### src/rtl/counter_pkg.sv
// Shared types for the up/down count direction decoder: FSM states,
// step classes and the default observed-count width.
package counter_pkg;

  localparam int DEFAULT_WIDTH = 4;

  typedef enum logic [1:0] {
    IDLE,
    PRIMED,
    UP,
    DN
  } state_t;

  typedef enum logic [1:0] {
    STEP_UP,
    STEP_DN,
    STEP_BAD
  } step_t;

endpackage

### src/rtl/step_classify.sv
// Combinational classification of one counter step (prev -> count) as
// up, down or illegal, plus detection of the wrap-around steps.
module step_classify
  import counter_pkg::*;
#(
  parameter int WIDTH = DEFAULT_WIDTH
) (
  input  logic [WIDTH-1:0] prev,
  input  logic [WIDTH-1:0] count,
  output step_t            step_class,
  output logic             wrap_up,
  output logic             wrap_dn
);

  localparam logic [WIDTH-1:0] MAX_VAL = '1;
  localparam logic [WIDTH-1:0] ONE     = WIDTH'(1);

  logic [WIDTH-1:0] delta;

  always_comb begin
    // Modular difference: +1 is an up step, all-ones (-1) a down step.
    delta = count - prev;
    if (delta == ONE) begin
      step_class = STEP_UP;
    end else if (delta == MAX_VAL) begin
      step_class = STEP_DN;
    end else begin
      step_class = STEP_BAD;
    end
    wrap_up = (step_class == STEP_UP) && (prev == MAX_VAL) && (count == '0);
    wrap_dn = (step_class == STEP_DN) && (prev == '0) && (count == MAX_VAL);
  end

endmodule

### src/rtl/count_dir_decoder.sv
// Recovers the direction of an observed up/down counter, flags illegal
// steps and wraps, and keeps saturating run-length / reversal statistics.
module count_dir_decoder
  import counter_pkg::*;
#(
  parameter int WIDTH = DEFAULT_WIDTH,
  parameter int SAT_W = 8
) (
  input  logic             clk,
  input  logic             rst,
  input  logic [WIDTH-1:0] count,
  input  logic             count_vld,
  input  logic             clr,
  output logic             up_dnb,
  output logic             dir_vld,
  output logic             step_err,
  output logic             wrap_up,
  output logic             wrap_dn,
  output logic [SAT_W-1:0] run_len,
  output logic [SAT_W-1:0] rev_cnt
);

  localparam logic [SAT_W-1:0] RUN_ONE = SAT_W'(1);

  state_t           state_reg;
  logic [WIDTH-1:0] prev_reg;
  step_t            step_class;
  logic             step_wrap_up;
  logic             step_wrap_dn;

  step_classify #(
    .WIDTH(WIDTH)
  ) u_step_classify (
    .prev      (prev_reg),
    .count     (count),
    .step_class(step_class),
    .wrap_up   (step_wrap_up),
    .wrap_dn   (step_wrap_dn)
  );

  function automatic logic [SAT_W-1:0] sat_inc(input logic [SAT_W-1:0] v);
    return (v == '1) ? v : v + RUN_ONE;
  endfunction

  always_ff @(posedge clk or posedge rst) begin
    if (rst) begin
      state_reg <= IDLE;
      prev_reg  <= '0;
      up_dnb    <= 1'b0;
      dir_vld   <= 1'b0;
      step_err  <= 1'b0;
      wrap_up   <= 1'b0;
      wrap_dn   <= 1'b0;
      run_len   <= '0;
      rev_cnt   <= '0;
    end else begin
      step_err <= 1'b0;
      wrap_up  <= 1'b0;
      wrap_dn  <= 1'b0;
      if (clr) begin
        // Clear wins over a coincident sample, which is dropped.
        state_reg <= IDLE;
        prev_reg  <= '0;
        up_dnb    <= 1'b0;
        dir_vld   <= 1'b0;
        run_len   <= '0;
        rev_cnt   <= '0;
      end else if (count_vld) begin
        prev_reg <= count;
        if (state_reg == IDLE) begin
          state_reg <= PRIMED;
        end else begin
          wrap_up <= step_wrap_up;
          wrap_dn <= step_wrap_dn;
          case (step_class)
            STEP_UP: begin
              state_reg <= UP;
              up_dnb    <= 1'b1;
              dir_vld   <= 1'b1;
              run_len   <= (state_reg == UP) ? sat_inc(run_len) : RUN_ONE;
              if (state_reg == DN) rev_cnt <= sat_inc(rev_cnt);
            end
            STEP_DN: begin
              state_reg <= DN;
              up_dnb    <= 1'b0;
              dir_vld   <= 1'b1;
              run_len   <= (state_reg == DN) ? sat_inc(run_len) : RUN_ONE;
              if (state_reg == UP) rev_cnt <= sat_inc(rev_cnt);
            end
            default: begin
              // up_dnb keeps its last value while re-priming.
              state_reg <= PRIMED;
              dir_vld   <= 1'b0;
              step_err  <= 1'b1;
              run_len   <= '0;
            end
          endcase
        end
      end
    end
  end

endmodule

### config.mk
export PLATFORM = ihp-sg13g2
export DESIGN_NAME = count_dir_decoder
export DESIGN_NICKNAME = d
export VERILOG_FILES = /design/src/rtl/counter_pkg.sv /design/src/rtl/step_classify.sv /design/src/rtl/count_dir_decoder.sv
export SDC_FILE = /design/constraint.sdc
export NUM_CORES = 1
export LEC_CHECK = 0
export ABC_AREA = 0
export BUFFER_PORTS_ARGS = -buffer_cell sg13g2_buf_2
export CAP_MARGIN = 0
export CORE_UTILIZATION = 56
export DETAILED_ROUTE_END_ITERATION = 10
export PLACE_DENSITY_LB_ADDON = 0.1
export SLEW_MARGIN = 15
export SYNTH_ARGS = -nofsm -noshare
export SYNTH_HDL_FRONTEND = slang
export SYNTH_HIERARCHICAL = 1
export SYNTH_SLANG_ARGS = --single-unit
### constraint.sdc
create_clock -name clk -period 2.52 [get_ports clk]
set_input_delay 0.504 -clock clk [delete_from_list [all_inputs] [get_ports clk]]
set_output_delay 0.504 -clock clk [all_outputs]
set_load 0.005 [all_outputs]
Word level (Yosys, flattened, before mapping)

Cells that the tools add are included.

Word-level logic and storage cells: 78
Latch bits: 0
RAM bits: 0
Register bits after elaboration: 27
ROM bits: 0
Input bits: 8
Output and inout port bits: 21
Memories: 0

Add/subtract/negate cells: 3
Shifts and indexed selects: 0
Bitwise gates (word level): 0
Mux-type cells: 40
Reduce and logical (&&, ||, !) cells: 14
$mul: 0
$lt $le $gt $ge: 0
Equal/unequal tests: 12
Div/mod/pow operators: 0

Operators with widths:

| cell                                                            | number |
|---|---|
| 8-bit two-way mux                                               | 12 |
| 8-bit one-hot mux with 2 select lines                           | 2 |
| 1-bit two-way mux                                               | 17 |
| 8-bit by 1-bit adder with 8-bit output, second input constant   | 2 |
| 8-bit == test, second input constant                            | 2 |
| 4-bit == test, second input constant                            | 3 |
| 2-bit two-way mux                                               | 5 |
| 4-bit logical NOT                                               | 2 |
| 4-bit two-way mux                                               | 2 |
| 3-bit inequality test, second input constant                    | 2 |
| 5-bit AND reduction                                             | 1 |
| 2-bit == test, second input constant                            | 2 |
| 4-bit by 1-bit == test with 1-bit output, second input constant | 1 |
| 1-bit logical AND                                               | 4 |
| 2-bit logical NOT                                               | 2 |
| 2-bit one-hot mux with 2 select lines                           | 1 |
| 4-bit subtractor                                                | 1 |
| 3-bit AND reduction                                             | 1 |
| 3-bit nonzero test                                              | 1 |
| 2-bit by 1-bit == test with 1-bit output, second input constant | 1 |
| 2-bit inequality test, second input constant                    | 1 |
| 1-bit one-hot mux with 2 select lines                           | 1 |
| 2-bit AND reduction                                             | 1 |
| 2-bit nonzero test                                              | 1 |
| 2-bit OR reduction                                              | 1 |

Depth between registers and ports, before layout

Gate-level depths: netlist of the first run.

Word-level depth: 10
Gate-level depth with buffers: 11
Mapped depth without buffers: 10

Hierarchy

The synthesis of the first run kept the hierarchy.

Modules (own cells, without submodules):

| module            | area an instance (µm²) | sequential area each (µm²) | cells an instance | instances |
|---|---|---|---|---|
| count_dir_decoder | 2480.2                 | 1322.7                     | 153               | 1 |
| step_classify     | 333.8                  | 0.0                        | 33                | 1 |

Least setup slack after synthesis of the first run

OpenSTA, ideal clock, no wires.

Kind: input -> register
Start point: input count[0]
End point: register rev_cnt[4]
Arrival: 1.916 ns
Buffers on the path: 0
Cell stages on the path: 10
Path slack: 0.483 ns
Library setup time: 0.122 ns
Cell sequence: nand2b_2 > o21ai_1 > a21oi_1 > nor2_2 > xnor2_1 > mux2_1 > nand3b_1 > or4_1 > nor3_2 > mux2_1

Cells in the longest elaborated chain, start to end: 9
Elaborated cells on any way between the ends: 15
Classes of those cells: add/sub: 1; eq/ne: 5; mux: 6; reduce/logical: 3

RTL lines:

| what                                                                                 | line                    | text |
|---|---|---|
| from (decl)                                                                          | count_dir_decoder.sv:11 | `input logic [WIDTH-1:0] count,` |
| 4-bit subtractor (*)                                                                 | step_classify.sv:22     | `delta = count - prev;` |
| 4-bit == test                                                                        | step_classify.sv:25     | `end else if (delta == MAX_VAL) begin` |
| 2-bit two-way mux                                                                    | step_classify.sv:25     |  |
| 2-bit two-way mux (*)                                                                | step_classify.sv:23     | `if (delta == ONE) begin` |
| via step_class[1]                                                                    | count_dir_decoder.sv:27 | `step_t step_class;` |
| 2-bit by 1-bit == test with 1-bit output / 2-bit logical NOT (equally long branches) | count_dir_decoder.sv:75 | `case (step_class)` |
| 8-bit one-hot mux with 2 select lines                                                | count_dir_decoder.sv:75 |  |
| 8-bit two-way mux                                                                    | count_dir_decoder.sv:70 | `if (state_reg == IDLE) begin` |
| 8-bit two-way mux                                                                    | count_dir_decoder.sv:68 | `end else if (count_vld) begin` |
| 8-bit two-way mux                                                                    | count_dir_decoder.sv:60 | `if (clr) begin` |
| to (signal assigned)                                                                 | count_dir_decoder.sv:81 | `if (state_reg == DN) rev_cnt <= sat_inc(rev_cnt);` |
| to (signal assigned)                                                                 | count_dir_decoder.sv:88 | `if (state_reg == UP) rev_cnt <= sat_inc(rev_cnt);` |
| to (decl)                                                                            | count_dir_decoder.sv:20 | `output logic [SAT_W-1:0] rev_cnt` |

Mark *: on every way through the listed nets, which the timed path passes. The rest lies on a longest branch. The select of a mux whose other input is x is not followed.
A chain may end at the register's enable or synchronous reset.

Worst setup path after layout of the first run

Start point: input count[0]
End point: register run_len[2]

Cells in the longest elaborated chain, start to end: 9
Elaborated cells on any way between the ends: 11
Classes of those cells: add/sub: 1; eq/ne: 3; mux: 6; reduce/logical: 1

RTL lines:

| what                                                                                 | line                    | text |
|---|---|---|
| 4-bit subtractor (*)                                                                 | step_classify.sv:22     |  |
| 4-bit == test                                                                        | step_classify.sv:25     |  |
| 2-bit two-way mux                                                                    | step_classify.sv:25     |  |
| 2-bit two-way mux (*)                                                                | step_classify.sv:23     |  |
| via step_class[0]                                                                    | count_dir_decoder.sv:27 |  |
| 2-bit by 1-bit == test with 1-bit output / 2-bit logical NOT (equally long branches) | count_dir_decoder.sv:75 |  |
| 8-bit one-hot mux with 2 select lines (*)                                            | count_dir_decoder.sv:75 |  |
| 8-bit two-way mux (*)                                                                | count_dir_decoder.sv:70 |  |
| 8-bit two-way mux (*)                                                                | count_dir_decoder.sv:68 |  |
| 8-bit two-way mux (*)                                                                | count_dir_decoder.sv:60 |  |
| to (signal assigned)                                                                 | count_dir_decoder.sv:80 | `run_len <= (state_reg == UP) ? sat_inc(run_len) : RUN_ONE;` |
| to (signal assigned)                                                                 | count_dir_decoder.sv:87 | `run_len <= (state_reg == DN) ? sat_inc(run_len) : RUN_ONE;` |
| to (decl)                                                                            | count_dir_decoder.sv:19 | `output logic [SAT_W-1:0] run_len,` |

Marked as above.

==> flow_results.xml, run 1 <==
<?xml version="1.0" encoding="UTF-8"?>
<metrics>
  <group name="routing">
    <metric name="route.antenna.remaining_nets" unit="">0</metric>
    <metric name="detailedRoute.firstIterationViolations" unit="">127</metric>
    <metric name="routedWlPerCell" unit="um">22.3</metric>
    <metric name="vias_per_cell" unit="">6.16</metric>
    <metric name="routed_wirelength" unit="um">4990</metric>
    <metric name="route.detailed.drc" unit="">0</metric>
    <metric name="wl_metal2" unit="um">2750</metric>
    <metric name="dr.pass1.iters" unit="">4</metric>
    <metric name="route.metal3.wl" unit="um">2130</metric>
    <metric name="vias" unit="">1379</metric>
    <metric name="detailroute.wirelength.metal4" unit="um">107</metric>
  </group>
  <group name="sta">
    <metric name="max_freq" unit="GHz">0.479</metric>
    <metric name="maxSlewViolCount" unit="">0</metric>
    <metric name="worst_clock_skew" unit="ps">8.38</metric>
    <metric name="relSlewSlack" unit="">0.851</metric>
    <metric name="report.final.hold_viol_count" unit="">0</metric>
    <metric name="min_period_over_period" unit="">0.828</metric>
    <metric name="fanout_violations" unit="">0</metric>
    <metric name="setup-tns-final" unit="ps">0</metric>
    <metric name="post-route-min-period" unit="ps">2090</metric>
    <metric name="rsz_0062_raised_after_global_routing" unit="">false</metric>
    <metric name="worst_slew_pin_slew" unit="ps">373</metric>
    <metric name="finalSetupViolations" unit="">0</metric>
  </group>
  <group name="global_route">
    <metric name="pin_count_of_the_biggest_net_entering_global_routing" unit="">9</metric>
    <metric name="grt_overflow" unit="">0</metric>
    <metric name="number_of_antenna_violations_at_the_first_check_in_global_routing" unit="">0</metric>
    <metric name="grt_first_pass_wirelength" unit="um">8220</metric>
    <metric name="grt_overall_usage" unit="">0.0656</metric>
    <metric name="first_global_vias" unit="">1373</metric>
  </group>
  <group name="setup_path">
    <metric name="cp.required" unit="ps">2580</metric>
    <metric name="regToRegStartpoint" unit="">prev_reg[0]</metric>
    <metric name="critPathCaptureType" unit="">flop</metric>
    <metric name="worstRegToRegCells" unit="">11</metric>
    <metric name="worstSetupStartpointType" unit="">primary input</metric>
    <metric name="cell_class_contributing_the_biggest_share_of_worst_path_delay" unit="">simple AND/OR/NAND/NOR gates</metric>
    <metric name="r2r_slack" unit="ps">580</metric>
    <metric name="worst_r2r_dst" unit="">run_len[2]</metric>
    <metric name="cp_slowest_cell" unit="">and4_1</metric>
    <metric name="max_stage_delay" unit="ps">290</metric>
    <metric name="timing.critical_path.depth" unit="">12</metric>
    <metric name="arrival_time_of_the_worst_setup_path" unit="ps">2150</metric>
    <metric name="crit_path_capture" unit="">run_len[2]</metric>
    <metric name="cp-startpoint" unit="">count[0]</metric>
    <metric name="crit_fanout" unit="">7</metric>
    <metric name="cp_cell_sequence" unit="">buf_2 &gt; nand2b_2 &gt; o21ai_1 &gt; a21oi_1 &gt; nor2_2 &gt; xnor2_1 &gt; and2_1 &gt; xnor2_1 &gt; and4_1 &gt; buf_1 &gt; a21oi_1 &gt; o21ai_1</metric>
    <metric name="setup.worst_path.class" unit="">primary input to flop</metric>
    <metric name="timing.critical_path.buf_inv" unit="">2</metric>
  </group>
  <group name="clock_tree">
    <metric name="clock_latency" unit="ps">200</metric>
    <metric name="cts.repair_timing.setup_buffer_count" unit="">0</metric>
    <metric name="clk_pin_slew" unit="ps">50</metric>
    <metric name="cts_tree" unit="">done</metric>
    <metric name="h-tree-depth" unit="">2</metric>
    <metric name="cts-buffers-inserted" unit="">5</metric>
    <metric name="cts.repair.resized" unit="">0</metric>
    <metric name="cts_num_sinks" unit="">27</metric>
    <metric name="clockBufferDepth" unit="">2</metric>
    <metric name="postCtsHoldBufs" unit="">0</metric>
    <metric name="cell_at_the_root_of_the_clock_tree" unit="">buf_4</metric>
  </group>
  <group name="floorplan">
    <metric name="die-height" unit="um">106</metric>
    <metric name="placeableCoreArea" unit="um2">4800</metric>
    <metric name="die-area" unit="um2">11200</metric>
    <metric name="start_util" unit="">0.586</metric>
    <metric name="n_tap_cell" unit="">0</metric>
    <metric name="core.rowCount" unit="">18</metric>
    <metric name="io_pins" unit="">29</metric>
    <metric name="chipWidth" unit="um">106</metric>
  </group>
  <group name="yosys">
    <metric name="synth_warnings" unit="">4</metric>
    <metric name="synthesis.area_per_instance" unit="um2">15.1</metric>
    <metric name="area_of_the_mapped_netlist" unit="um2">2810</metric>
    <metric name="synth_seq_cells" unit="">27</metric>
    <metric name="number_of_library_cell_types_mapped_by_synthesis" unit="">32</metric>
    <metric name="post_synth_inst_count" unit="">186</metric>
    <metric name="syn-num-nets" unit="">194</metric>
    <metric name="synth_sequential_area_ratio" unit="">0.470</metric>
  </group>
  <group name="placement">
    <metric name="dpl.hpwl" unit="um">3900</metric>
    <metric name="dp_cells" unit="">218</metric>
    <metric name="port-buffer-count" unit="">28</metric>
    <metric name="routabilityCongestion" unit="">0.508</metric>
  </group>
  <group name="finish">
    <metric name="area_growth" unit="%">12.6</metric>
    <metric name="finalNetCount" unit="">233</metric>
    <metric name="layout.cells.most_common_list" unit="">28 x buf_2, 27 x dfrbpq_1, 21 x a21oi_1</metric>
    <metric name="share_of_layout_cells_above_drive_strength_1" unit="">0.179</metric>
    <metric name="fillCellCount" unit="">249</metric>
    <metric name="finish.cell_count_without_fillers" unit="">224</metric>
    <metric name="post-route-util" unit="">0.660</metric>
    <metric name="antenna_cells_inserted" unit="">0</metric>
    <metric name="layout_commonest_cell" unit="">buf_2</metric>
  </group>
  <group name="pwr">
    <metric name="irDropWorstVdd" unit="uV">1720</metric>
    <metric name="cell_leakage_power" unit="nW">117</metric>
    <metric name="pd_cells" unit="nW/um2">256</metric>
  </group>
  <group name="hold_path">
    <metric name="min-delay-path-class" unit="">flop to flop</metric>
  </group>
  <group name="run">
    <metric name="drv.max_cap_violation_count" unit="">0</metric>
  </group>
  <group name="run_status">
    <metric name="run_status" unit="">finished clean</metric>
  </group>
</metrics>
-- per-stage QoR --
stage / total power, W / area [um2] / worst slack (ps) / hold slack, ps
final: 0.000812 / 3170 / 434 / 311
after global routing: 0.000838 / 3170 / 299 / 333
after CTS: 0.000818 / 3170 / 464 / 319
after detailed placement: 0.000657 / 3090 / 248 / 304
after global placement: 0.000654 / 3090 / 304 / 292
after floorplan: 0.000638 / 2810 / 483 / 285
-- layer usage --
metal   part of all wire  vias to the layer above  GRT usage
Metal5                 0                        -          0
Metal4             0.021                        0    0.00132
Metal3              0.43                       26      0.100
Metal2              0.55                      617      0.170
Metal1                 -                      736          -
-- cells by family (layout without fill, tap and decap cells) --
family	count (synthesis)	count (layout)	synth area share
buffers and inverters	18	56	0.0400
and+or+nand+nor	90	90	0.301
DFF	27	27	0.470
AOI/OAI and AO/OA	43	43	0.142
xor gates and xnor gates	4	4	0.0206
muxes	4	4	0.0258
-- worst min-delay path by stage --
stage / start / end / slack (ps) / depth (start not counted)
after global routing: up_dnb / up_dnb / 330 / 2
after global placement: dir_vld / dir_vld / 290 / 2
after floorplan: dir_vld / dir_vld / 290 / 2
final: dir_vld / dir_vld / 310 / 2
after detailed placement: dir_vld / dir_vld / 300 / 2
after CTS: run_len[7] / run_len[7] / 320 / 2
-- tightest hold or removal path, delay by kind of cell (launching register included) --
kind | cells | cell delay [ps]
flip-flops | 1 | 190
AO/OA/AOI/OAI | 1 | 60
AND/OR/NAND/NOR | 1 | 40
-- cells in the mapped netlist --
master    count  area (um2)
dfrbpq_1     27        1320
a21oi_1      21         191
nand2_1      18         131
o21ai_1      17         154
inv_1        14        76.2
nor2_1       14         102
nor2b_1      12         109
and2_1        8        72.6
nor3_1        7        63.5
nand2b_1      6        54.4
a22oi_1       4        43.4
and4_1        4        58.1
mux2_1        4        72.6
nand3_1       4        36.3
buf_1         3        21.8
xnor2_1       3        43.5
and3_1        2        25.4
nand4_1       2        21.8
nor3_2        2        32.7
nor4_1        2        21.8
a21o_1        1        12.7
and3_2        1        12.7
buf_4         1        14.5
nand2_2       1        10.9
nand2b_2      1        14.5
nand3b_1      1        12.7
nor2_2        1        10.9
nor4_2        1        21.8
or2_1         1        9.07
or3_1         1        12.7
or4_1         1        14.5
xor2_1        1        14.5
-- power breakdown --
| group | internal, W | switching [W] |
|---|---|---|
| clock network | 0.0000746 | 0.0000883 |
| logic | 0.0000234 | 0.0000350 |
| registers | 0.000585 | 0.00000524 |
| total | 0.000683 | 0.000129 |
-- layout make-up --
class,instances,area [um2],area share
multi-input combinational,141,1380,0.435
clock buffer,5,72.6,0.0229
timing repair buffer,36,312,0.0985
inverter,14,76.2,0.0241
sequential,27,1320,0.418
clock inverter,1,5.44,0.00172
Power figures use the tool's default switching activity.
==> inputs of run 2 (changes only) <==
--- a/config.mk
+++ b/config.mk
@@ -5,7 +5,7 @@
 export SDC_FILE = /design/constraint.sdc
 export NUM_CORES = 1
 export LEC_CHECK = 0
-export ABC_AREA = 0
+export ABC_AREA = 1
 export BUFFER_PORTS_ARGS = -buffer_cell sg13g2_buf_2
 export CAP_MARGIN = 0
 export CORE_UTILIZATION = 56
==> constraint.sdc (replaced) <==
create_clock -name clk -period 2 [get_ports clk]
set_input_delay 0.4 -clock clk [delete_from_list [all_inputs] [get_ports clk]]
set_output_delay 0.4 -clock clk [all_outputs]
set_load 0.005 [all_outputs]
==> run 2 against run 1 <==
Compared with the run above:
- largest power group unchanged
- die area is 0.86% higher
- critical path type unchanged
- register-to-register slack worse by 340 ps
- setup slack worse by 230 ps
- worst hold slack worse by 2.0 ps
==> flow_results.xml, run 2 <==
<?xml version="1.0" encoding="UTF-8"?>
<metrics>
  <group name="setup_path">
    <metric name="crit_path_top_cell_by_count" unit="">nand2_1</metric>
    <metric name="worstSetupStartpointType" unit="">primary input</metric>
    <metric name="cp.required" unit="ps">2060</metric>
    <metric name="cp_cell_sequence" unit="">buf_2 &gt; inv_1 &gt; nand2_2 &gt; a21oi_2 &gt; nand2_2 &gt; nand2_1 &gt; nand2_1 &gt; nand2_1 &gt; nor2_2 &gt; nor2_1 &gt; inv_1 &gt; nand2_1 &gt; inv_1 &gt; a221oi_1 &gt; nand2_2 &gt; nand2_2 &gt; nand2_1 &gt; o21ai_1</metric>
    <metric name="timing.critical_path.buf_inv" unit="">4</metric>
    <metric name="critPathCaptureType" unit="">flop</metric>
    <metric name="cell_class_contributing_the_biggest_share_of_worst_path_delay" unit="">simple AND/OR/NAND/NOR gates</metric>
    <metric name="arrival_time_of_the_worst_setup_path" unit="ps">1860</metric>
    <metric name="cp_slowest_cell" unit="">a221oi_1</metric>
    <metric name="crit_fanout" unit="">8</metric>
    <metric name="setup.worst_path.class" unit="">primary input to flop</metric>
    <metric name="max_stage_delay" unit="ps">220</metric>
  </group>
  <group name="yosys">
    <metric name="area_of_the_mapped_netlist" unit="um2">2850</metric>
    <metric name="synth_warnings" unit="">4</metric>
    <metric name="synth_seq_cells" unit="">27</metric>
    <metric name="synthDominantCellAreaShare" unit="">0.464</metric>
    <metric name="synth_top_cells_by_count" unit="">33 x inv_1, 33 x nand2_1, 27 x dfrbpq_1</metric>
    <metric name="synthesis.area_per_instance" unit="um2">13.9</metric>
    <metric name="syn-num-nets" unit="">213</metric>
    <metric name="dominantRegCellSynth" unit="">dfrbpq_1</metric>
    <metric name="synth_sequential_area_ratio" unit="">0.464</metric>
    <metric name="number_of_library_cell_types_mapped_by_synthesis" unit="">24</metric>
    <metric name="synthTopCellsByArea" unit="">dfrbpq_1 46%, nand2_1 8.4%, o21ai_1 6.7%</metric>
    <metric name="synth_largest_area_cell" unit="">dfrbpq_1</metric>
    <metric name="post_synth_inst_count" unit="">205</metric>
  </group>
  <group name="finish">
    <metric name="area_growth" unit="%">11.8</metric>
    <metric name="multi_input_comb_area" unit="um2">1300</metric>
    <metric name="regArea" unit="um2">1320</metric>
    <metric name="finalNetCount" unit="">251</metric>
    <metric name="finish.cell_count_without_fillers" unit="">242</metric>
    <metric name="post-route-util" unit="">0.660</metric>
    <metric name="antenna_cells_inserted" unit="">0</metric>
    <metric name="layout_commonest_cell" unit="">inv_1</metric>
    <metric name="layout.cells.most_common_list" unit="">34 x inv_1, 33 x nand2_1, 28 x buf_2</metric>
    <metric name="share_of_layout_cells_above_drive_strength_1" unit="">0.219</metric>
    <metric name="fillCellCount" unit="">268</metric>
  </group>
  <group name="pwr">
    <metric name="pd_cells" unit="nW/um2">325</metric>
    <metric name="combinationalPowerShare" unit="">0.078</metric>
    <metric name="irDropWorstVdd" unit="uV">3850</metric>
    <metric name="internal-power" unit="W">0.000863</metric>
    <metric name="cell_leakage_power" unit="nW">115</metric>
    <metric name="seqPwrFrac" unit="">0.722</metric>
    <metric name="swShare" unit="">0.165</metric>
    <metric name="pwr-share-clk" unit="">0.200</metric>
    <metric name="netSwitchingPower" unit="W">0.000171</metric>
  </group>
  <group name="floorplan">
    <metric name="core.rowCount" unit="">18</metric>
    <metric name="io_pins" unit="">29</metric>
    <metric name="n_tap_cell" unit="">0</metric>
    <metric name="die-area" unit="um2">11300</metric>
    <metric name="placeableCoreArea" unit="um2">4830</metric>
    <metric name="start_util" unit="">0.590</metric>
    <metric name="chipWidth" unit="um">106</metric>
    <metric name="die-height" unit="um">106</metric>
  </group>
  <group name="clock_tree">
    <metric name="postCtsHoldBufs" unit="">0</metric>
    <metric name="cts-buffers-inserted" unit="">5</metric>
    <metric name="cts.repair.resized" unit="">0</metric>
    <metric name="cts_tree" unit="">done</metric>
    <metric name="cts_num_sinks" unit="">27</metric>
    <metric name="clockBufferDepth" unit="">2</metric>
    <metric name="cts.repair_timing.setup_buffer_count" unit="">0</metric>
    <metric name="clk_pin_slew" unit="ps">50</metric>
    <metric name="cell_at_the_root_of_the_clock_tree" unit="">buf_4</metric>
    <metric name="h-tree-depth" unit="">2</metric>
    <metric name="clock_latency" unit="ps">190</metric>
  </group>
  <group name="sta">
    <metric name="maxSlewViolCount" unit="">0</metric>
    <metric name="finalSetupViolations" unit="">0</metric>
    <metric name="post-route-min-period" unit="ps">1800</metric>
    <metric name="relSlewSlack" unit="">0.877</metric>
    <metric name="fanout_violations" unit="">0</metric>
    <metric name="setup-tns-final" unit="ps">0</metric>
    <metric name="report.final.hold_viol_count" unit="">0</metric>
    <metric name="max_freq" unit="GHz">0.556</metric>
    <metric name="rsz_0062_raised_after_global_routing" unit="">false</metric>
    <metric name="min_period_over_period" unit="">0.899</metric>
    <metric name="final_critical_path_setup_slack" unit="ps">201</metric>
    <metric name="worst_slew_pin_slew" unit="ps">309</metric>
    <metric name="worst_clock_skew" unit="ps">2.57</metric>
  </group>
  <group name="routing">
    <metric name="vias" unit="">1380</metric>
    <metric name="wl_metal2" unit="um">2570</metric>
    <metric name="routedWlPerCell" unit="um">19.7</metric>
    <metric name="detailedRoute.firstIterationViolations" unit="">110</metric>
    <metric name="route.metal3.wl" unit="um">2010</metric>
    <metric name="vias_per_cell" unit="">5.70</metric>
    <metric name="detailroute.wirelength.metal4" unit="um">192</metric>
    <metric name="route.antenna.remaining_nets" unit="">0</metric>
    <metric name="dr.pass1.iters" unit="">4</metric>
    <metric name="routed_wirelength" unit="um">4770</metric>
    <metric name="route.detailed.drc" unit="">0</metric>
  </group>
  <group name="global_route">
    <metric name="first_global_vias" unit="">1354</metric>
    <metric name="grt_overflow" unit="">0</metric>
    <metric name="grt_first_pass_wirelength" unit="um">7900</metric>
    <metric name="number_of_antenna_violations_at_the_first_check_in_global_routing" unit="">0</metric>
    <metric name="pin_count_of_the_biggest_net_entering_global_routing" unit="">9</metric>
    <metric name="grt_overall_usage" unit="">0.0628</metric>
  </group>
  <group name="run">
    <metric name="drv.max_cap_violation_count" unit="">0</metric>
  </group>
  <group name="placement">
    <metric name="routabilityCongestion" unit="">0.491</metric>
    <metric name="dp_cells" unit="">236</metric>
    <metric name="pre_cts_slack" unit="ps">23.5</metric>
    <metric name="dpl.hpwl" unit="um">3860</metric>
    <metric name="port-buffer-count" unit="">28</metric>
  </group>
  <group name="run_status">
    <metric name="run_status" unit="">finished clean</metric>
  </group>
  <group name="hold_path">
    <metric name="min-delay-path-class" unit="">flop to flop</metric>
  </group>
</metrics>
[run 2: metal layers]
metal / global-route usage / vias to the layer above / part of all wire
Metal4: 0.00347 / 0 / 0.040
Metal5: 0 / - / 0
Metal2: 0.162 / 606 / 0.54
Metal3: 0.0943 / 31 / 0.42
Metal1: - / 743 / -
[run 2: cell type report]
type | count | area share
Clock buffer | 5 | 0.0228
Multi-Input combinational cell | 140 | 0.406
Clock inverter | 1 | 0.00171
Inverter | 37 | 0.0655
Timing Repair Buffer | 32 | 0.0888
Sequential cell | 27 | 0.415
[run 2: cell families (layout without fill, tap and decap cells)]
| kind of cell | Yosys count | in the layout | share of synthesized area |
|---|---|---|---|
| simple gates | 96 | 96 | 0.286 |
| buf+inv | 38 | 75 | 0.0815 |
| compound gates | 35 | 35 | 0.122 |
| flops | 27 | 27 | 0.464 |
| xor+xnor | 9 | 9 | 0.0458 |
[run 2: path summary, 6_finish.rpt]
path / to / slack (ps) / cells after the start / startpoint
min in group asynchronous: rev_cnt[5] / 600 / 3 / rst
max: rev_cnt[5] / 200 / 18 / count[0]
max reg2reg: rev_cnt[5] / 240 / 16 / prev_reg[1]
min reg2reg: up_dnb / 310 / 2 / up_dnb
min: up_dnb / 310 / 2 / up_dnb
max in group asynchronous: up_dnb / 1080 / 4 / rst
[run 2: worst reg2reg max path, stage delays in order (launching register included)]
cell      delay, ps
dfrbpq_1        250
nand2_1          90
a21oi_2         100
nand2_2          70
nand2_1          50
nand2_1          50
nand2_1          70
nor2_2           50
nor2_1          100
inv_1           100
nand2_1          80
inv_1            50
a221oi_1        220
nand2_2         140
nand2_2         100
nand2_1          70
o21ai_1          40
[run 2: stage by stage]
step	hold slack (ps)	instance area (um2)	total power, W
6_report	309	3190	0.00103
5_1_grt	337	3190	0.00107
4_1_cts	311	3190	0.00104
3_5_place_dp	295	3110	0.000839
3_3_place_gp	298	3110	0.000834
2_1_floorplan	285	2850	0.000814
[run 2: power groups by stage]
stage	Combinational [W]	Sequential [W]	Clock (W)
finish	0.0000805	0.000747	0.000207
global route	0.0000916	0.000747	0.000231
CTS	0.0000813	0.000747	0.000213
detailed placement	0.0000809	0.000758	0
global placement	0.0000770	0.000757	0
floorplan	0.0000579	0.000756	0
==> inputs of run 3 (changes only) <==
--- a/config.mk
+++ b/config.mk
@@ -8,7 +8,7 @@
 export ABC_AREA = 1
 export BUFFER_PORTS_ARGS = -buffer_cell sg13g2_buf_2
 export CAP_MARGIN = 0
-export CORE_UTILIZATION = 56
+export CORE_UTILIZATION = 50
 export DETAILED_ROUTE_END_ITERATION = 10
 export PLACE_DENSITY_LB_ADDON = 0.1
 export SLEW_MARGIN = 15
==> constraint.sdc (replaced) <==
create_clock -name clk -period 2.1 [get_ports clk]
set_input_delay 0.42 -clock clk [delete_from_list [all_inputs] [get_ports clk]]
set_output_delay 0.42 -clock clk [all_outputs]
set_load 0.005 [all_outputs]
==> run 3 against run 2 <==
Compared with the run above:
- total power decreased by 5.0%
- cell area is 0.17% lower
- via count up 0.51%
- combinational power shrank 5.0%
- register-to-register slack gained 90 ps
- clock skew grew 1.3 ps
- clock power fell by 6%
- sequential cell count unchanged
- wire length grew 2.7%
- utilization fell by 6.8 points
- critical endpoint is now rev_cnt[4]
- largest cell class unchanged
==> flow_results.xml, run 3 (synthesized netlist as in run 2, its figures left out) <==
<?xml version="1.0" encoding="UTF-8"?>
<metrics>
  <group name="clock_tree">
    <metric name="cts.repair.resized" unit="">0</metric>
    <metric name="cts-buffers-inserted" unit="">5</metric>
    <metric name="cts_num_sinks" unit="">27</metric>
    <metric name="cell_at_the_root_of_the_clock_tree" unit="">buf_4</metric>
    <metric name="clock_latency" unit="ps">190</metric>
    <metric name="h-tree-depth" unit="">2</metric>
    <metric name="clockBufferDepth" unit="">2</metric>
    <metric name="clk_pin_slew" unit="ps">50</metric>
    <metric name="cts.repair_timing.setup_buffer_count" unit="">0</metric>
    <metric name="postCtsHoldBufs" unit="">0</metric>
    <metric name="cts_tree" unit="">done</metric>
  </group>
  <group name="sta">
    <metric name="worst_clock_skew" unit="ps">3.90</metric>
    <metric name="rsz_0062_raised_after_global_routing" unit="">false</metric>
    <metric name="finalSetupViolations" unit="">0</metric>
    <metric name="maxSlewViolCount" unit="">0</metric>
    <metric name="report.final.hold_viol_count" unit="">0</metric>
    <metric name="min_period_over_period" unit="">0.870</metric>
    <metric name="max_freq" unit="GHz">0.547</metric>
    <metric name="worst_slew_pin_slew" unit="ps">318</metric>
    <metric name="relSlewSlack" unit="">0.873</metric>
    <metric name="fanout_violations" unit="">0</metric>
    <metric name="post-route-min-period" unit="ps">1830</metric>
    <metric name="setup-tns-final" unit="ps">0</metric>
  </group>
  <group name="setup_path">
    <metric name="r2r_slack" unit="ps">330</metric>
    <metric name="crit_path_capture" unit="">rev_cnt[4]</metric>
    <metric name="cp.required" unit="ps">2160</metric>
    <metric name="worst_r2r_dst" unit="">rev_cnt[4]</metric>
    <metric name="regToRegStartpoint" unit="">prev_reg[1]</metric>
    <metric name="setup.worst_path.class" unit="">primary input to flop</metric>
    <metric name="worstRegToRegCells" unit="">16</metric>
    <metric name="critPathCaptureType" unit="">flop</metric>
    <metric name="crit_fanout" unit="">8</metric>
    <metric name="worstSetupStartpointType" unit="">primary input</metric>
    <metric name="arrival_time_of_the_worst_setup_path" unit="ps">1880</metric>
    <metric name="cp-startpoint" unit="">count[1]</metric>
  </group>
  <group name="pwr">
    <metric name="total_design_power" unit="W">0.000983</metric>
    <metric name="netSwitchingPower" unit="W">0.000160</metric>
    <metric name="irDropWorstVdd" unit="uV">2040</metric>
    <metric name="pd_cells" unit="nW/um2">309</metric>
    <metric name="combinationalPowerShare" unit="">0.078</metric>
    <metric name="pwr-share-clk" unit="">0.198</metric>
    <metric name="swShare" unit="">0.163</metric>
    <metric name="cell_leakage_power" unit="nW">148</metric>
    <metric name="seqPwrFrac" unit="">0.724</metric>
    <metric name="internal-power" unit="W">0.000822</metric>
  </group>
  <group name="routing">
    <metric name="route.metal3.wl" unit="um">2180</metric>
    <metric name="detailroute.wirelength.metal4" unit="um">164</metric>
    <metric name="vias" unit="">1387</metric>
    <metric name="wl_metal2" unit="um">2560</metric>
    <metric name="route.detailed.drc" unit="">0</metric>
    <metric name="detailedRoute.firstIterationViolations" unit="">82</metric>
    <metric name="routed_wirelength" unit="um">4900</metric>
    <metric name="route.antenna.remaining_nets" unit="">0</metric>
    <metric name="dr.pass1.iters" unit="">4</metric>
    <metric name="routedWlPerCell" unit="um">20.3</metric>
    <metric name="vias_per_cell" unit="">5.76</metric>
  </group>
  <group name="floorplan">
    <metric name="n_tap_cell" unit="">0</metric>
    <metric name="die-area" unit="um2">12200</metric>
    <metric name="placeableCoreArea" unit="um2">5380</metric>
    <metric name="chipWidth" unit="um">111</metric>
    <metric name="start_util" unit="">0.530</metric>
    <metric name="die-height" unit="um">111</metric>
    <metric name="io_pins" unit="">29</metric>
    <metric name="core.rowCount" unit="">19</metric>
  </group>
  <group name="hold_path">
    <metric name="min-delay-path-class" unit="">flop to flop</metric>
  </group>
  <group name="run_status">
    <metric name="run_status" unit="">finished clean</metric>
  </group>
  <group name="placement">
    <metric name="routabilityCongestion" unit="">0.502</metric>
    <metric name="dpl.hpwl" unit="um">3920</metric>
    <metric name="port-buffer-count" unit="">28</metric>
  </group>
  <group name="finish">
    <metric name="finalNetCount" unit="">250</metric>
    <metric name="layout_commonest_cell" unit="">inv_1</metric>
    <metric name="area_growth" unit="%">11.6</metric>
    <metric name="share_of_layout_cells_above_drive_strength_1" unit="">0.224</metric>
    <metric name="layout.cells.most_common_list" unit="">34 x inv_1, 33 x nand2_1, 29 x buf_2</metric>
    <metric name="antenna_cells_inserted" unit="">0</metric>
  </group>
  <group name="global_route">
    <metric name="grt_overflow" unit="">0</metric>
    <metric name="grt_overall_usage" unit="">0.0587</metric>
    <metric name="pin_count_of_the_biggest_net_entering_global_routing" unit="">9</metric>
    <metric name="number_of_antenna_violations_at_the_first_check_in_global_routing" unit="">0</metric>
    <metric name="grt_first_pass_wirelength" unit="um">8210</metric>
    <metric name="first_global_vias" unit="">1430</metric>
  </group>
  <group name="run">
    <metric name="drv.max_cap_violation_count" unit="">0</metric>
  </group>
</metrics>
==> run 3: power by group through the flow <==
| stage | logic (W) | registers [W] | clock network [W] |
|---|---|---|---|
| 3_3_place_gp | 0.0000732 | 0.000721 | 0 |
| 5_1_grt | 0.0000863 | 0.000711 | 0.000223 |
| 4_1_cts | 0.0000769 | 0.000711 | 0.000204 |
| 3_5_place_dp | 0.0000764 | 0.000721 | 0 |
| 6_report | 0.0000765 | 0.000712 | 0.000195 |
| 2_1_floorplan | 0.0000551 | 0.000720 | 0 |
==> run 3: area by class of cell <==
type	instances	area [um2]
clock buffer	5	72.6
clock inverter	1	5.44
fill	312	2200
inverter	37	209
multi-input combinational	140	1300
sequential	27	1320
timing repair buffer	31	278
==> run 3: critical path, cell delays in order <==
cell and delay, ps:
buf_2 70, inv_2 30, nand2_1 60, a21oi_2 100, nand2_2 70, nand2_1 60
nand2_1 50, nand2_1 60, nor2_2 50, nor2_1 80, inv_1 80, nand2_1 70
inv_1 50, a221oi_1 230, nand2_2 150, nand2_2 110, nand2_1 70, o21ai_1 50
==> run 3: how the worst min path moves through the flow <==
stage | from | slack (ps) | depth (start not counted) | endpoint
3_3_place_gp | dir_vld | 300 | 2 | dir_vld
5_1_grt | up_dnb | 330 | 2 | up_dnb
4_1_cts | up_dnb | 320 | 2 | up_dnb
2_1_floorplan | dir_vld | 290 | 2 | dir_vld
6_report | dir_vld | 310 | 2 | dir_vld
3_5_place_dp | dir_vld | 300 | 2 | dir_vld
==> run 3: stage by stage <==
step                setup WS (ps)  hold WS [ps]  std cells   util  instance area (um2)
global route                 52.4           330        241  0.592                 3180
CTS                           271           318        241  0.592                 3180
floorplan                     421           285        205      -                 2850
finish                        273           314        241  0.592                 3180
detailed placement           72.2           298        235  0.577                 3100
global placement              215           299        235  0.577                 3100
==> run 3: layer usage <==
metal	global-route usage	up-vias	share of wire
Metal1	-	743	-
Metal2	0.145	614	0.52
Metal3	0.0955	30	0.44
Metal4	0	0	0.033
Metal5	0	-	0
